===== src/rtl/mole_game_pkg.sv =====
// Shared definitions for the mole game sequencer and the LCD driver that
// decodes its state code.
package mole_game_pkg;

    // State codes as seen on the state[2:0] output
    localparam logic [2:0] ST_READY       = 3'd0;
    localparam logic [2:0] ST_PLAY        = 3'd1;
    localparam logic [2:0] ST_PAUSE       = 3'd2;
    localparam logic [2:0] ST_GAME_OVER   = 3'd3;
    localparam logic [2:0] ST_STAGE_CLEAR = 3'd4;
    localparam logic [2:0] ST_GAME_CLEAR  = 3'd5;

    // Width of the stage number output
    localparam int STAGE_W = 2;

    typedef enum logic [2:0] {
        S_READY       = ST_READY,
        S_PLAY        = ST_PLAY,
        S_PAUSE       = ST_PAUSE,
        S_GAME_OVER   = ST_GAME_OVER,
        S_STAGE_CLEAR = ST_STAGE_CLEAR,
        S_GAME_CLEAR  = ST_GAME_CLEAR
    } game_state_t;

endpackage


===== src/rtl/sec_tick_gen.sv =====
// One-second tick prescaler. Counts while run is high, freezes while run is
// low, and restarts from zero when clr is high. tick marks the wrap cycle.
module sec_tick_gen #(
    parameter int TICK_DIV = 1_000_000
) (
    input  logic clk_1mhz,
    input  logic rst_n,
    input  logic run,
    input  logic clr,
    output logic tick
);

    localparam int CW = (TICK_DIV > 1) ? $clog2(TICK_DIV) : 1;
    localparam logic [CW-1:0] LAST = CW'(TICK_DIV - 1);

    logic [CW-1:0] cnt;

    // The wrap cycle is visible combinationally so the sequencer acts on the same edge
    assign tick = run && (cnt == LAST);

    // Prescaler: clear has priority, otherwise count 0..TICK_DIV-1 while running
    always_ff @(posedge clk_1mhz or negedge rst_n) begin
        if (!rst_n) begin
            cnt <= '0;
        end else if (clr) begin
            cnt <= '0;
        end else if (run) begin
            cnt <= (cnt == LAST) ? '0 : cnt + CW'(1);
        end
    end

endmodule


===== src/rtl/mole_game_ctrl.sv =====
// Game sequencer for the mole game: tracks stage, lives, score and the
// per-stage countdown, and drives the state code shown by the LCD driver.
module mole_game_ctrl
    import mole_game_pkg::*;
#(
    parameter int TICK_DIV       = 1_000_000,
    parameter int STAGE_TIME_S   = 30,
    parameter int HITS_PER_STAGE = 10,
    parameter int MAX_LIVES      = 3,
    parameter int NUM_STAGES     = 3,
    parameter int CLEAR_HOLD_S   = 2
) (
    input  logic               clk_1mhz,
    input  logic               rst_n,
    input  logic               btn_start,
    input  logic               hit_pulse,
    input  logic               miss_pulse,
    output logic [2:0]         state,
    output logic [STAGE_W-1:0] stage,
    output logic [7:0]         score,
    output logic [1:0]         lives,
    output logic [6:0]         time_left,
    output logic               mole_en,
    output logic               stage_start
);

    localparam logic [6:0]         TIME_INIT  = 7'(STAGE_TIME_S);
    localparam logic [1:0]         LIVES_INIT = 2'(MAX_LIVES);
    localparam logic [3:0]         HITS_GOAL  = 4'(HITS_PER_STAGE);
    localparam logic [1:0]         HOLD_GOAL  = 2'(CLEAR_HOLD_S);
    localparam logic [STAGE_W-1:0] LAST_STG   = STAGE_W'(NUM_STAGES);

    game_state_t cur_state;
    logic [3:0]  hits;
    logic [1:0]  hold;
    logic        tick;
    logic        run;
    logic        go_play;
    logic        hit_done;
    logic        hold_done;
    logic        tick_clr;

    assign state = cur_state;
    assign run   = (cur_state == S_PLAY) || (cur_state == S_STAGE_CLEAR);

    sec_tick_gen #(
        .TICK_DIV (TICK_DIV)
    ) u_tick (
        .clk_1mhz (clk_1mhz),
        .rst_n    (rst_n),
        .run      (run),
        .clr      (tick_clr),
        .tick     (tick)
    );

    // Transition events that restart the one-second prescaler
    always_comb begin
        go_play   = (cur_state == S_READY) && btn_start;
        hit_done  = (cur_state == S_PLAY) && hit_pulse && ((hits + 4'd1) == HITS_GOAL);
        hold_done = (cur_state == S_STAGE_CLEAR) && tick && ((hold + 2'd1) == HOLD_GOAL);
        tick_clr  = go_play || hit_done || hold_done;
    end

    // Game FSM with its stage/lives/score/time/hit/hold counters and registered outputs
    always_ff @(posedge clk_1mhz or negedge rst_n) begin
        if (!rst_n) begin
            cur_state   <= S_READY;
            stage       <= STAGE_W'(1);
            score       <= '0;
            lives       <= LIVES_INIT;
            time_left   <= TIME_INIT;
            hits        <= '0;
            hold        <= '0;
            mole_en     <= 1'b0;
            stage_start <= 1'b0;
        end else begin
            stage_start <= 1'b0;
            case (cur_state)
                S_READY: begin
                    if (btn_start) begin
                        cur_state   <= S_PLAY;
                        stage       <= STAGE_W'(1);
                        score       <= '0;
                        lives       <= LIVES_INIT;
                        time_left   <= TIME_INIT;
                        hits        <= '0;
                        mole_en     <= 1'b1;
                        stage_start <= 1'b1;
                    end
                end
                S_PLAY: begin
                    // Counters always update; only the state transition is prioritised
                    if (hit_pulse) begin
                        score <= (score == 8'hFF) ? score : score + 8'd1;
                        hits  <= hits + 4'd1;
                    end
                    if (miss_pulse && (lives != 2'd0)) begin
                        lives <= lives - 2'd1;
                    end
                    if (tick && (time_left != 7'd0)) begin
                        time_left <= time_left - 7'd1;
                    end
                    if (hit_done) begin
                        cur_state <= (stage == LAST_STG) ? S_GAME_CLEAR : S_STAGE_CLEAR;
                        hold      <= '0;
                        mole_en   <= 1'b0;
                    end else if ((miss_pulse && (lives <= 2'd1)) ||
                                 (tick && (time_left <= 7'd1))) begin
                        cur_state <= S_GAME_OVER;
                        mole_en   <= 1'b0;
                    end else if (btn_start) begin
                        cur_state <= S_PAUSE;
                        mole_en   <= 1'b0;
                    end
                end
                S_PAUSE: begin
                    if (btn_start) begin
                        cur_state <= S_PLAY;
                        mole_en   <= 1'b1;
                    end
                end
                S_STAGE_CLEAR: begin
                    if (hold_done) begin
                        cur_state   <= S_PLAY;
                        stage       <= stage + STAGE_W'(1);
                        hits        <= '0;
                        time_left   <= TIME_INIT;
                        mole_en     <= 1'b1;
                        stage_start <= 1'b1;
                    end else if (tick) begin
                        hold <= hold + 2'd1;
                    end
                end
                S_GAME_OVER, S_GAME_CLEAR: begin
                    if (btn_start) begin
                        cur_state <= S_READY;
                        stage     <= STAGE_W'(1);
                    end
                end
                default: begin
                    cur_state <= S_READY;
                    mole_en   <= 1'b0;
                end
            endcase
        end
    end

endmodule


===== config.mk =====
export PLATFORM = ihp-sg13g2
export DESIGN_NAME = mole_game_ctrl
export DESIGN_NICKNAME = d
export VERILOG_FILES = /design/src/rtl/mole_game_pkg.sv /design/src/rtl/sec_tick_gen.sv /design/src/rtl/mole_game_ctrl.sv
export SDC_FILE = /design/constraint.sdc
export NUM_CORES = 1
export LEC_CHECK = 0
export BUFFER_PORTS_ARGS = -buffer_cell sg13g2_buf_4
export CORE_ASPECT_RATIO = 1.1
export CORE_MARGIN = 24
export CORE_UTILIZATION = 39
export DETAILED_ROUTE_END_ITERATION = 8
export GPL_TIMING_DRIVEN = 1
export PLACE_DENSITY = 0.68
export SYNTH_ARGS = -nofsm -noshare
export SYNTH_HDL_FRONTEND = slang
export SYNTH_HIERARCHICAL = 1
export SYNTH_SLANG_ARGS = --single-unit

===== constraint.sdc =====
create_clock -name clk_1mhz -period 3.5 [get_ports clk_1mhz]
set_input_delay 0.175 -clock clk_1mhz [delete_from_list [all_inputs] [get_ports clk_1mhz]]
set_output_delay 0.175 -clock clk_1mhz [all_outputs]
set_load 0.01 [all_outputs]

==> summary.txt, run 1 <==
Hold worst-path end -> lives[0]$_DFFE_PN1P_
DPL Wire Length -> 7.21 mm
Storage element area -> 2450 um^2
R2R setup slack -> 0.69 ns
Syn Nets -> 343
Worst-margin pin slew -> 0.564 ns
Synth warnings -> 4
Share of cells above drive strength 1 -> 10.5%
Status -> finished, final reports clean
CP startpoint kind -> flop
Synth area leaders -> dfrbpq_1 (48%), nor2_1 (5.9%), nand3_1 (4.1%), nand2_1 (4.0%), o21ai_1 (3.9%)
Starting density of the core -> 40.2%
Floorplan core area -> 12800 um^2
Routability cong. -> 0.476
Vias per inst -> 6.52
Endpoints failing setup -> 0
DR iter-0 viols -> 147
N_taps -> 0
Synth cell types -> 31
Delay-heaviest family, CP -> simple AND/OR/NAND/NOR gates
Main synth FF type -> dfrbpq_1
LEAKAGE -> 462 nW
Crit path DAT -> 2.93 ns
Global-route wire length before repair -> 15.2 mm
Initial antenna violation count -> 0
Hold path cells -> 3
Wl on Metal2 -> 4.90 mm
Max-cap check violation count -> 0
Yosys top cell area share -> 47.7%
Die ar. -> 26500 um^2
Metal4 Wirelength -> 289 um
Setup Crit Path Kind -> reg2reg
Syn Area/Cell -> 15.2 um^2
Hold_sp -> miss_pulse
Row count -> 31
Max VDD drop -> 2630 uV
Slowest cell delay on critical path -> 0.31 ns
Final period utilization -> 80.3%
Slew HR -> 77.5%
Drt total wl -> 9.38 mm
ANT nets after route -> 0
P per Cell Area -> 275 nW/um^2
Hold slack -> 0.139 ns
Final worst path period need -> 2.81 ns
Max-fanout violation count -> 0
CTS max path bufs -> 2
WP buf/inv -> 3
Worst setup margin -> 0.691 ns
Leading area contributor after synthesis -> dfrbpq_1
Seq/Total Area, Yosys -> 47.7%
Total negative setup slack -> 0 ns
Cts hold-fix bufs -> 0
Synth Register Bits -> 50
Post-CTS Setup Inserts -> 0
Fin nets -> 391
Worst-path cell chain -> buf_1, nand2b_1, nor2_1, or2_1, and4_1, nand4_1, nor3_1, nand3b_1, o21ai_1, nand2b_1, nand2_1, buf_1, buf_1, nor3_1
Metal3 WL post-DR -> 4.19 mm
Die W -> 157 um
Area occupied by multi-input gates -> 2450 um^2
# diodes -> 0
Hold crit path type -> in2reg
Post-CTS sizing -> 0
Largest net degree at the start of global routing -> 9
Worst path required time -> 3.62 ns
Filler cells -> 775
Drc violations -> 0
DR pass1 iterations -> 4
Critical path peak fanout -> 8
Fmax -> 356 MHz
Total gr overflow -> 0
CP endpoint kind -> flop
Reg2reg path depth -> 14
CP most frequent cell -> buf_1
TritonCTS clock tree -> built
Insertion delay to the later sink of the worst-skew pair -> 0.23 ns
Final hold vios -> 0
Ports -> 29
Post-Synthesis Cells -> 338
Slowest-stage cell, CP -> nand3b_1
Port buffer count -> 28
RSZ-0062 raised after global routing -> false
Wire length per cell -> 24.1 um
Total track usage -> 4.97%
Clk_skew -> 0.00809 ns
Max-slew violations -> 0
Clock root cell -> buf_4
Total CTS buffers -> 9
CTS sink count -> 50
Synth cell count leaders -> dfrbpq_1 (50), nor2_1 (42), nand2_1 (28)
DP Worst Slack -> 0.708 ns
Netlist Area Pre-Place -> 5140 um^2
Via count -> 2543
Area Overhead vs Synth -> 12.0%
Max Used Layer -> Metal4
Die height -> 168 um
Crit Reg-Reg Endpoint -> u_tick/cnt[16]$_DFFE_PN0P_
Clock slew at reported path FFs -> 0.05 ns
Cell with the most instances after synthesis -> dfrbpq_1
Vias in the first global route -> 2516
H-tree levels -> 3
Reg2Reg Launch Point -> state[2]$_DFFE_PN0P_
[sequential cells by signal, indices dropped and copies added, names as in the netlist]
signal,count
lives,2
score,8
u_tick/cnt,20
mole_en,1
stage,2
state,3
hits,4
stage_start,1
hold,2
time_left,7
[layout make-up]
cell class	instances	area share, %
sequential	50	42.6
multi-input combinational	252	42.6
timing repair buffer	49	9.72
clock buffer	9	2.27
inverter	24	2.27
clock inverter	6	0.568
[logic make-up after synthesis]
| kind of cell | count (synthesis) | synth area share, % |
|---|---|---|
| and+or+nand+nor | 174 | 30.3 |
| DFF | 50 | 47.7 |
| muxes | 2 | 0.706 |
| buffers and inverters | 36 | 4.63 |
| xor gates and xnor gates | 23 | 6.50 |
| AOI/OAI and AO/OA | 53 | 10.1 |
[stage by stage]
stage | util, % | area, um^2 | instances | power (mW)
final | 45.0 | 5750 | 390 | 1.58
after floorplan | - | 5140 | 338 | 1.21
after detailed placement | 43.8 | 5590 | 375 | 1.36
after global routing | 45.0 | 5750 | 390 | 1.67
after global placement | 43.8 | 5590 | 375 | 1.35
after CTS | 45.0 | 5750 | 390 | 1.59
[how the worst max path moves through the flow]
| stage | startpoint | to | slack, ns | cells past startpoint |
|---|---|---|---|---|
| after global routing | state[2]$_DFFE_PN0P_ | u_tick/cnt[16]$_DFFE_PN0P_ | 0.36 | 14 |
| after detailed placement | state[2]$_DFFE_PN0P_ | u_tick/cnt[16]$_DFFE_PN0P_ | 0.71 | 14 |
| after global placement | state[2]$_DFFE_PN0P_ | u_tick/cnt[16]$_DFFE_PN0P_ | 0.89 | 14 |
| after CTS | state[2]$_DFFE_PN0P_ | u_tick/cnt[16]$_DFFE_PN0P_ | 0.69 | 14 |
| final | state[2]$_DFFE_PN0P_ | u_tick/cnt[16]$_DFFE_PN0P_ | 0.69 | 14 |
| after floorplan | state[2]$_DFFE_PN0P_ | u_tick/cnt[9]$_DFFE_PN0P_ | 1.06 | 17 |
[cell usage in the layout, fill, tap and decap left out, types with 4 or more instances in the layout]
master    count
nand4_1      13
o21ai_1      22
nor4_1        8
xnor2_1      11
inv_1        30
a21o_1        5
dfrbpq_1     50
and2_1        7
nor2b_1       6
nor2_1       42
buf_1        21
nand3b_1      4
nand2_1      28
or2_1         4
a21oi_1      20
xor2_1       12
nand2b_1      9
nand3_1      23
nor3_1       21
buf_4        37
[worst min-delay path, stage by stage]
cell     delay, ns
buf_4         0.06
a21oi_1       0.07
nor3_1        0.04
[metal layers]
metal	track usage [%]	up-vias
Metal3	7.73	61
Metal2	12.6	1177
Metal4	0	0
Metal1	-	1305
Metal5	0	-
[report_power, final]
part / switching (mW) / internal [mW]
clock: 0.134 / 0.100
sequential: 0.0580 / 0.882
combinational: 0.244 / 0.161
Power figures use the tool's default switching activity.
==> run 2, diff against run 1 <==
--- a/config.mk
+++ b/config.mk
@@ -5,6 +5,7 @@
 export SDC_FILE = /design/constraint.sdc
 export NUM_CORES = 1
 export LEC_CHECK = 0
+export ABC_AREA = 1
 export BUFFER_PORTS_ARGS = -buffer_cell sg13g2_buf_4
 export CORE_ASPECT_RATIO = 1.1
 export CORE_MARGIN = 24
==> constraint.sdc (replaced) <==
create_clock -name clk_1mhz -period 2.9 [get_ports clk_1mhz]
set_input_delay 0.145 -clock clk_1mhz [delete_from_list [all_inputs] [get_ports clk_1mhz]]
set_output_delay 0.145 -clock clk_1mhz [all_outputs]
set_load 0.01 [all_outputs]
==> run 2 against run 1 <==
Worst hold slack got worse by 0.039 ns. Power rose by 30%. First-iteration DRC count up 11%. Core utilization is 0.14 points lower. Synthesized cell count rose by 10%. Clock power up 18%. Largest cell class unchanged.
==> summary.txt, run 2 <==
DR iter-0 viols -> 163
Netlist Area Pre-Place -> 5140 um^2
Total track usage -> 4.92%
Status -> finished, final reports clean
Starting density of the core -> 40.1%
Die ar. -> 26500 um^2
Syn Area/Cell -> 13.8 um^2
LEAKAGE -> 463 nW
Insertion delay to the later sink of the worst-skew pair -> 0.24 ns
Worst-margin pin slew -> 0.356 ns
Hold slack -> 0.0994 ns
Max-fanout violation count -> 0
Crit path from -> state[1]$_DFFE_PN0P_
Filler cells -> 802
Fin nets -> 426
Post-Synthesis Cells -> 372
Slew HR -> 85.8%
Vias in the first global route -> 2536
Max VDD drop -> 3400 uV
Cts hold-fix bufs -> 0
Largest net degree at the start of global routing -> 9
Share of cells above drive strength 1 -> 15.5%
Commonest non-fill, non-tap cells in the layout -> nand2_1 (99), dfrbpq_1 (50), inv_1 (47), buf_4 (37), nor2_1 (32)
Die height -> 168 um
Syn Nets -> 377
CTS max path bufs -> 2
Final period utilization -> 85.1%
Wire length per cell -> 21.0 um
Setup Crit Path Kind -> reg2reg
Max-slew violations -> 0
Global-route wire length before repair -> 15.1 mm
Reg2Reg Launch Point -> state[1]$_DFFE_PN0P_
Area Overhead vs Synth -> 12.0%
Max-cap check violation count -> 0
Largest reg by FF count -> u_tick/cnt
Main synth FF type -> dfrbpq_1
DR pass1 iterations -> 4
ANT nets after route -> 0
Die W -> 157 um
Commonest non-fill, non-tap cell in the layout -> nand2_1
Cell with the most instances after synthesis -> nand2_1
Seq/Total Area, Yosys -> 47.6%
Fmax -> 405 MHz
Via count -> 2505
Vias per inst -> 5.89
N_taps -> 0
# diodes -> 0
Final hold vios -> 0
Max reg flops -> 20
Clock root cell -> buf_4
Synth cell count leaders -> nand2_1 (99), dfrbpq_1 (50), inv_1 (41)
Routability cong. -> 0.471
Synth Register Bits -> 50
TritonCTS clock tree -> built
Synth area leaders -> dfrbpq_1 (48%), nand2_1 (14%), nand3_1 (4.8%), nor2_1 (4.5%), inv_1 (4.3%)
Clk_skew -> 0.00593 ns
CTS sink count -> 50
Total gr overflow -> 0
Biggest regs -> u_tick/cnt: 20 flops, score: 8 flops, time_left: 7 flops
Drt total wl -> 8.94 mm
Floorplan core area -> 12800 um^2
Synth warnings -> 4
Initial antenna violation count -> 0
Worst path required time -> 3.02 ns
Clock slew at reported path FFs -> 0.05 ns
Leading area contributor after synthesis -> dfrbpq_1
Reg2reg path depth -> 20
Synth cell types -> 29
Drc violations -> 0
Total CTS buffers -> 9
P per Cell Area -> 358 nW/um^2
Crit path DAT -> 2.59 ns
CP endpoint kind -> flop
Yosys top cell area share -> 47.6%
DPL Wire Length -> 7.07 mm
Post-CTS sizing -> 0
Port buffer count -> 28
Endpoints failing setup -> 0
Final Core Density -> 44.9%
Final worst path period need -> 2.47 ns
Ports -> 29
Post-CTS Setup Inserts -> 0
Hold crit path type -> in2async
Row count -> 31
CP startpoint kind -> flop
H-tree levels -> 3
Total negative setup slack -> 0 ns
Critical path peak fanout -> 8
RSZ-0062 raised after global routing -> false
[run 2: changes by cell type in the layout (fill, tap and decap cells not counted), sizes merged, moves of 5 or more]
cell and change:
nand2 +81, inv +21, xor2 -11, xnor2 -9, o21ai -7, and2 -6
buf -6, nor4 -6, a21o -5
[run 2: per-layer routing]
metal | track usage (%) | routed length, um | part of all wire, %
Metal5 | 0 | 0 | 0
Metal4 | 0 | 183 | 2.0
Metal2 | 12.3 | 4840 | 54
Metal3 | 7.83 | 3920 | 44
[run 2: stage by stage]
step                instances  setup WS (ns)  power, mW  instance area (um^2)
floorplan                 372          0.745       1.59                  5140
global placement          410          0.641       1.79                  5600
detailed placement        410          0.480       1.80                  5600
CTS                       425          0.450       2.08                  5760
global route              425         0.0976       2.20                  5760
finish                    425          0.433       2.06                  5760
[run 2: logic make-up (layout without fill, tap and decap cells)]
family | Yosys count | count (layout) | synth area share [%]
simple gates | 227 | 227 | 37.3
xor+xnor | 3 | 3 | 0.847
flops | 50 | 50 | 47.6
buf+inv | 50 | 103 | 6.18
compound gates | 42 | 42 | 8.05
[run 2: final cells by class]
| type | count | area, um^2 | share of cell area, % |
|---|---|---|---|
| Sequential cell | 50 | 2450 | 42.5 |
| Multi-Input combinational cell | 272 | 2380 | 41.2 |
| Timing Repair Buffer | 43 | 515 | 8.95 |
| Inverter | 45 | 256 | 4.44 |
| Clock buffer | 9 | 131 | 2.27 |
| Clock inverter | 6 | 32.7 | 0.567 |
[run 2: worst paths after layout]
check,to,slack [ns]
max in group asynchronous,u_tick/cnt[8]$_DFFE_PN0P_,2.16
setup / recovery,u_tick/cnt[19]$_DFFE_PN0P_,0.43
hold / removal,time_left[3]$_DFFE_PN1P_,0.1
setup reg to reg,u_tick/cnt[19]$_DFFE_PN0P_,0.43
hold reg to reg,hold[1]$_DFFE_PN0P_,0.27
min in group clk_1mhz,lives[0]$_DFFE_PN1P_,0.11
[run 2: power breakdown]
part	switching, mW	total (mW)	internal [mW]
Clock	0.156	0.277	0.121
Sequential	0.0802	1.17	1.09
Combinational	0.392	0.611	0.218
Total	0.629	2.06	1.43
[run 2: critical path, stage by stage, from the launching register on]
cell	delay, ns
dfrbpq_1	0.26
nor2_2	0.10
inv_1	0.07
nor2_2	0.14
inv_4	0.07
nand2_1	0.15
inv_1	0.13
nor2_1	0.18
inv_1	0.10
o21ai_1	0.13
nand2_2	0.08
inv_2	0.08
nand2_1	0.09
nand2_1	0.12
nor2_1	0.08
inv_1	0.11
and3_1	0.23
nand2_1	0.10
nand2_1	0.05
nand2_1	0.05
nand2_1	0.03
==> run 3, diff against run 2 <==
--- a/config.mk
+++ b/config.mk
@@ -6,13 +6,15 @@
 export NUM_CORES = 1
 export LEC_CHECK = 0
 export ABC_AREA = 1
-export BUFFER_PORTS_ARGS = -buffer_cell sg13g2_buf_4
 export CORE_ASPECT_RATIO = 1.1
 export CORE_MARGIN = 24
 export CORE_UTILIZATION = 39
 export DETAILED_ROUTE_END_ITERATION = 8
+export DONT_BUFFER_PORTS = 1
 export GPL_TIMING_DRIVEN = 1
-export PLACE_DENSITY = 0.68
+export MAX_ROUTING_LAYER = Metal4
+export PLACE_DENSITY = 0.66
+export SKIP_CTS_REPAIR_TIMING = 1
 export SYNTH_ARGS = -nofsm -noshare
 export SYNTH_HDL_FRONTEND = slang
 export SYNTH_HIERARCHICAL = 1
==> run 3 against run 2 <==
Sequential power hardly changed. Register-to-register slack improved by 0.06 ns. Flip-flop and latch count unchanged. Clock-buffer cell count stayed put. Clock skew about the same. Non-clock buffer count is 34 lower. Cell area is 7.7% lower. Clock power is 2% lower.
==> summary.txt, run 3 (synthesis results as in run 2) <==
Critical path peak fanout -> 8
Max-cap check violation count -> 0
Hold crit path type -> in2async
Setup Crit Path Kind -> reg2reg
Total power -> 1.98 mW
DR pass1 iterations -> 4
Max-fanout violation count -> 0
Die W -> 157 um
Vias in the first global route -> 2451
Reg2reg path depth -> 20
Die height -> 168 um
Switching share of power -> 30.7%
Internal power -> 1.37 mW
R2R setup slack -> 0.50 ns
Largest reg by FF count -> u_tick/cnt
P per Cell Area -> 373 nW/um^2
Drc violations -> 0
H-tree levels -> 3
Max-slew violations -> 0
Initial antenna violation count -> 0
Area Overhead vs Synth -> 3.42%
Total negative setup slack -> 0 ns
Routability cong. -> 0.579
Net Switching -> 609 uW
Max reg flops -> 20
Fin nets -> 392
RSZ-0062 raised after global routing -> false
Hold slack -> 0.00796 ns
Drt total wl -> 8.81 mm
Worst-margin pin slew -> 0.358 ns
Clk network pwr share -> 13.7%
Seq pwr share -> 59.8%
N_taps -> 0
Clock root cell -> buf_4
Status -> finished, final reports clean
Fmax -> 416 MHz
Max VDD drop -> 5620 uV
Worst path required time -> 3.03 ns
Vias per inst -> 6.10
Port buffer count -> 0
Total CTS buffers -> 9
Biggest regs -> u_tick/cnt: 20 flops, score: 8 flops, time_left: 7 flops
Final worst path period need -> 2.40 ns
TritonCTS clock tree -> built
Clk_skew -> 0.00636 ns
DP Worst Slack -> 0.510 ns
Via count -> 2386
Floorplan core area -> 12800 um^2
Final period utilization -> 82.9%
Placed insts -> 375
DR iter-0 viols -> 171
Worst setup margin -> 0.497 ns
CP endpoint kind -> flop
Clock slew at reported path FFs -> 0.05 ns
Slew HR -> 85.7%
Reg2Reg Launch Point -> state[1]$_DFFE_PN0P_
Crit path capture -> u_tick/cnt[19]$_DFFE_PN0P_
Total gr overflow -> 0
Final non-filler cell total -> 391
Global-route wire length before repair -> 14.6 mm
Final hold vios -> 0
CTS max path bufs -> 2
# diodes -> 0
Starting density of the core -> 40.1%
CP startpoint kind -> flop
Total track usage -> 6.64%
LEAKAGE -> 480 nW
Wire length per cell -> 22.5 um
CTS sink count -> 50
Crit path DAT -> 2.53 ns
ANT nets after route -> 0
Insertion delay to the later sink of the worst-skew pair -> 0.24 ns
Crit path from -> state[1]$_DFFE_PN0P_
Logic pwr share -> 26.5%
Die ar. -> 26500 um^2
Row count -> 31
Commonest non-fill, non-tap cell in the layout -> nand2_1
Share of cells above drive strength 1 -> 9.72%
Ports -> 29
Commonest non-fill, non-tap cells in the layout -> nand2_1 (99), dfrbpq_1 (50), inv_1 (47), nor2_1 (32), nand3_1 (27)
Largest net degree at the start of global routing -> 51
Endpoints failing setup -> 0
Crit Reg-Reg Endpoint -> u_tick/cnt[19]$_DFFE_PN0P_
DPL Wire Length -> 6.62 mm
==> run 3: area by class of cell <==
class | count | area, um^2
Sequential cell | 50 | 2450
Timing Repair Buffer | 9 | 74.4
Clock buffer | 9 | 131
Clock inverter | 6 | 32.7
Inverter | 45 | 256
Fill cell | 828 | 7510
Multi-Input combinational cell | 272 | 2380
==> run 3: worst min-delay path by stage <==
stage	start	end	slack (ns)	cells past startpoint
final	rst_n	time_left[3]$_DFFE_PN1P_	0.008	0
after global routing	miss_pulse	lives[0]$_DFFE_PN1P_	0.005	2
after CTS	rst_n	time_left[2]$_DFFE_PN1P_	0.01	0
after detailed placement	hold[1]$_DFFE_PN0P_	hold[1]$_DFFE_PN0P_	0.26	2
after global placement	hold[1]$_DFFE_PN0P_	hold[1]$_DFFE_PN0P_	0.26	2
after floorplan	rst_n	hits[0]$_DFFE_PN0P_	0.24	0
==> run 3: routing by layer <==
metal	vias to the layer above	GRT usage (%)	wire, um
Metal1	1285	-	-
Metal2	1070	11.5	4600
Metal3	31	8.07	4060
Metal4	0	0	153
Metal5	-	-	0
==> run 3: power groups by stage <==
stage,combinational [mW],clock [mW],sequential (mW)
6_report,0.524,0.272,1.19
2_1_floorplan,0.419,0,1.17
5_1_grt,0.603,0.310,1.20
3_3_place_gp,0.513,0,1.20
3_5_place_dp,0.520,0,1.20
4_1_cts,0.524,0.283,1.19
==> run 3: metrics by stage <==
stage	utilization (%)	cell area, um^2
6_report	41.5	5320
5_1_grt	41.5	5320
3_3_place_gp	40.1	5140
3_5_place_dp	40.1	5140
4_1_cts	41.3	5300
2_1_floorplan	-	5140
==> run 3: worst max-delay path, cell delays in order (launching register included) <==
cell and delay (ns):
dfrbpq_1 0.28, nor2_2 0.11, inv_1 0.07, nor2_2 0.13, inv_4 0.05, nand2_1 0.13, inv_1 0.13, nor2_1 0.21
inv_1 0.09, o21ai_1 0.13, nand2_2 0.08, inv_2 0.07, nand2_1 0.08, nand2_1 0.06, buf_1 0.16, inv_1 0.12
and3_1 0.17, nand2_1 0.08, nand2_1 0.05, nand2_1 0.04, nand2_1 0.04
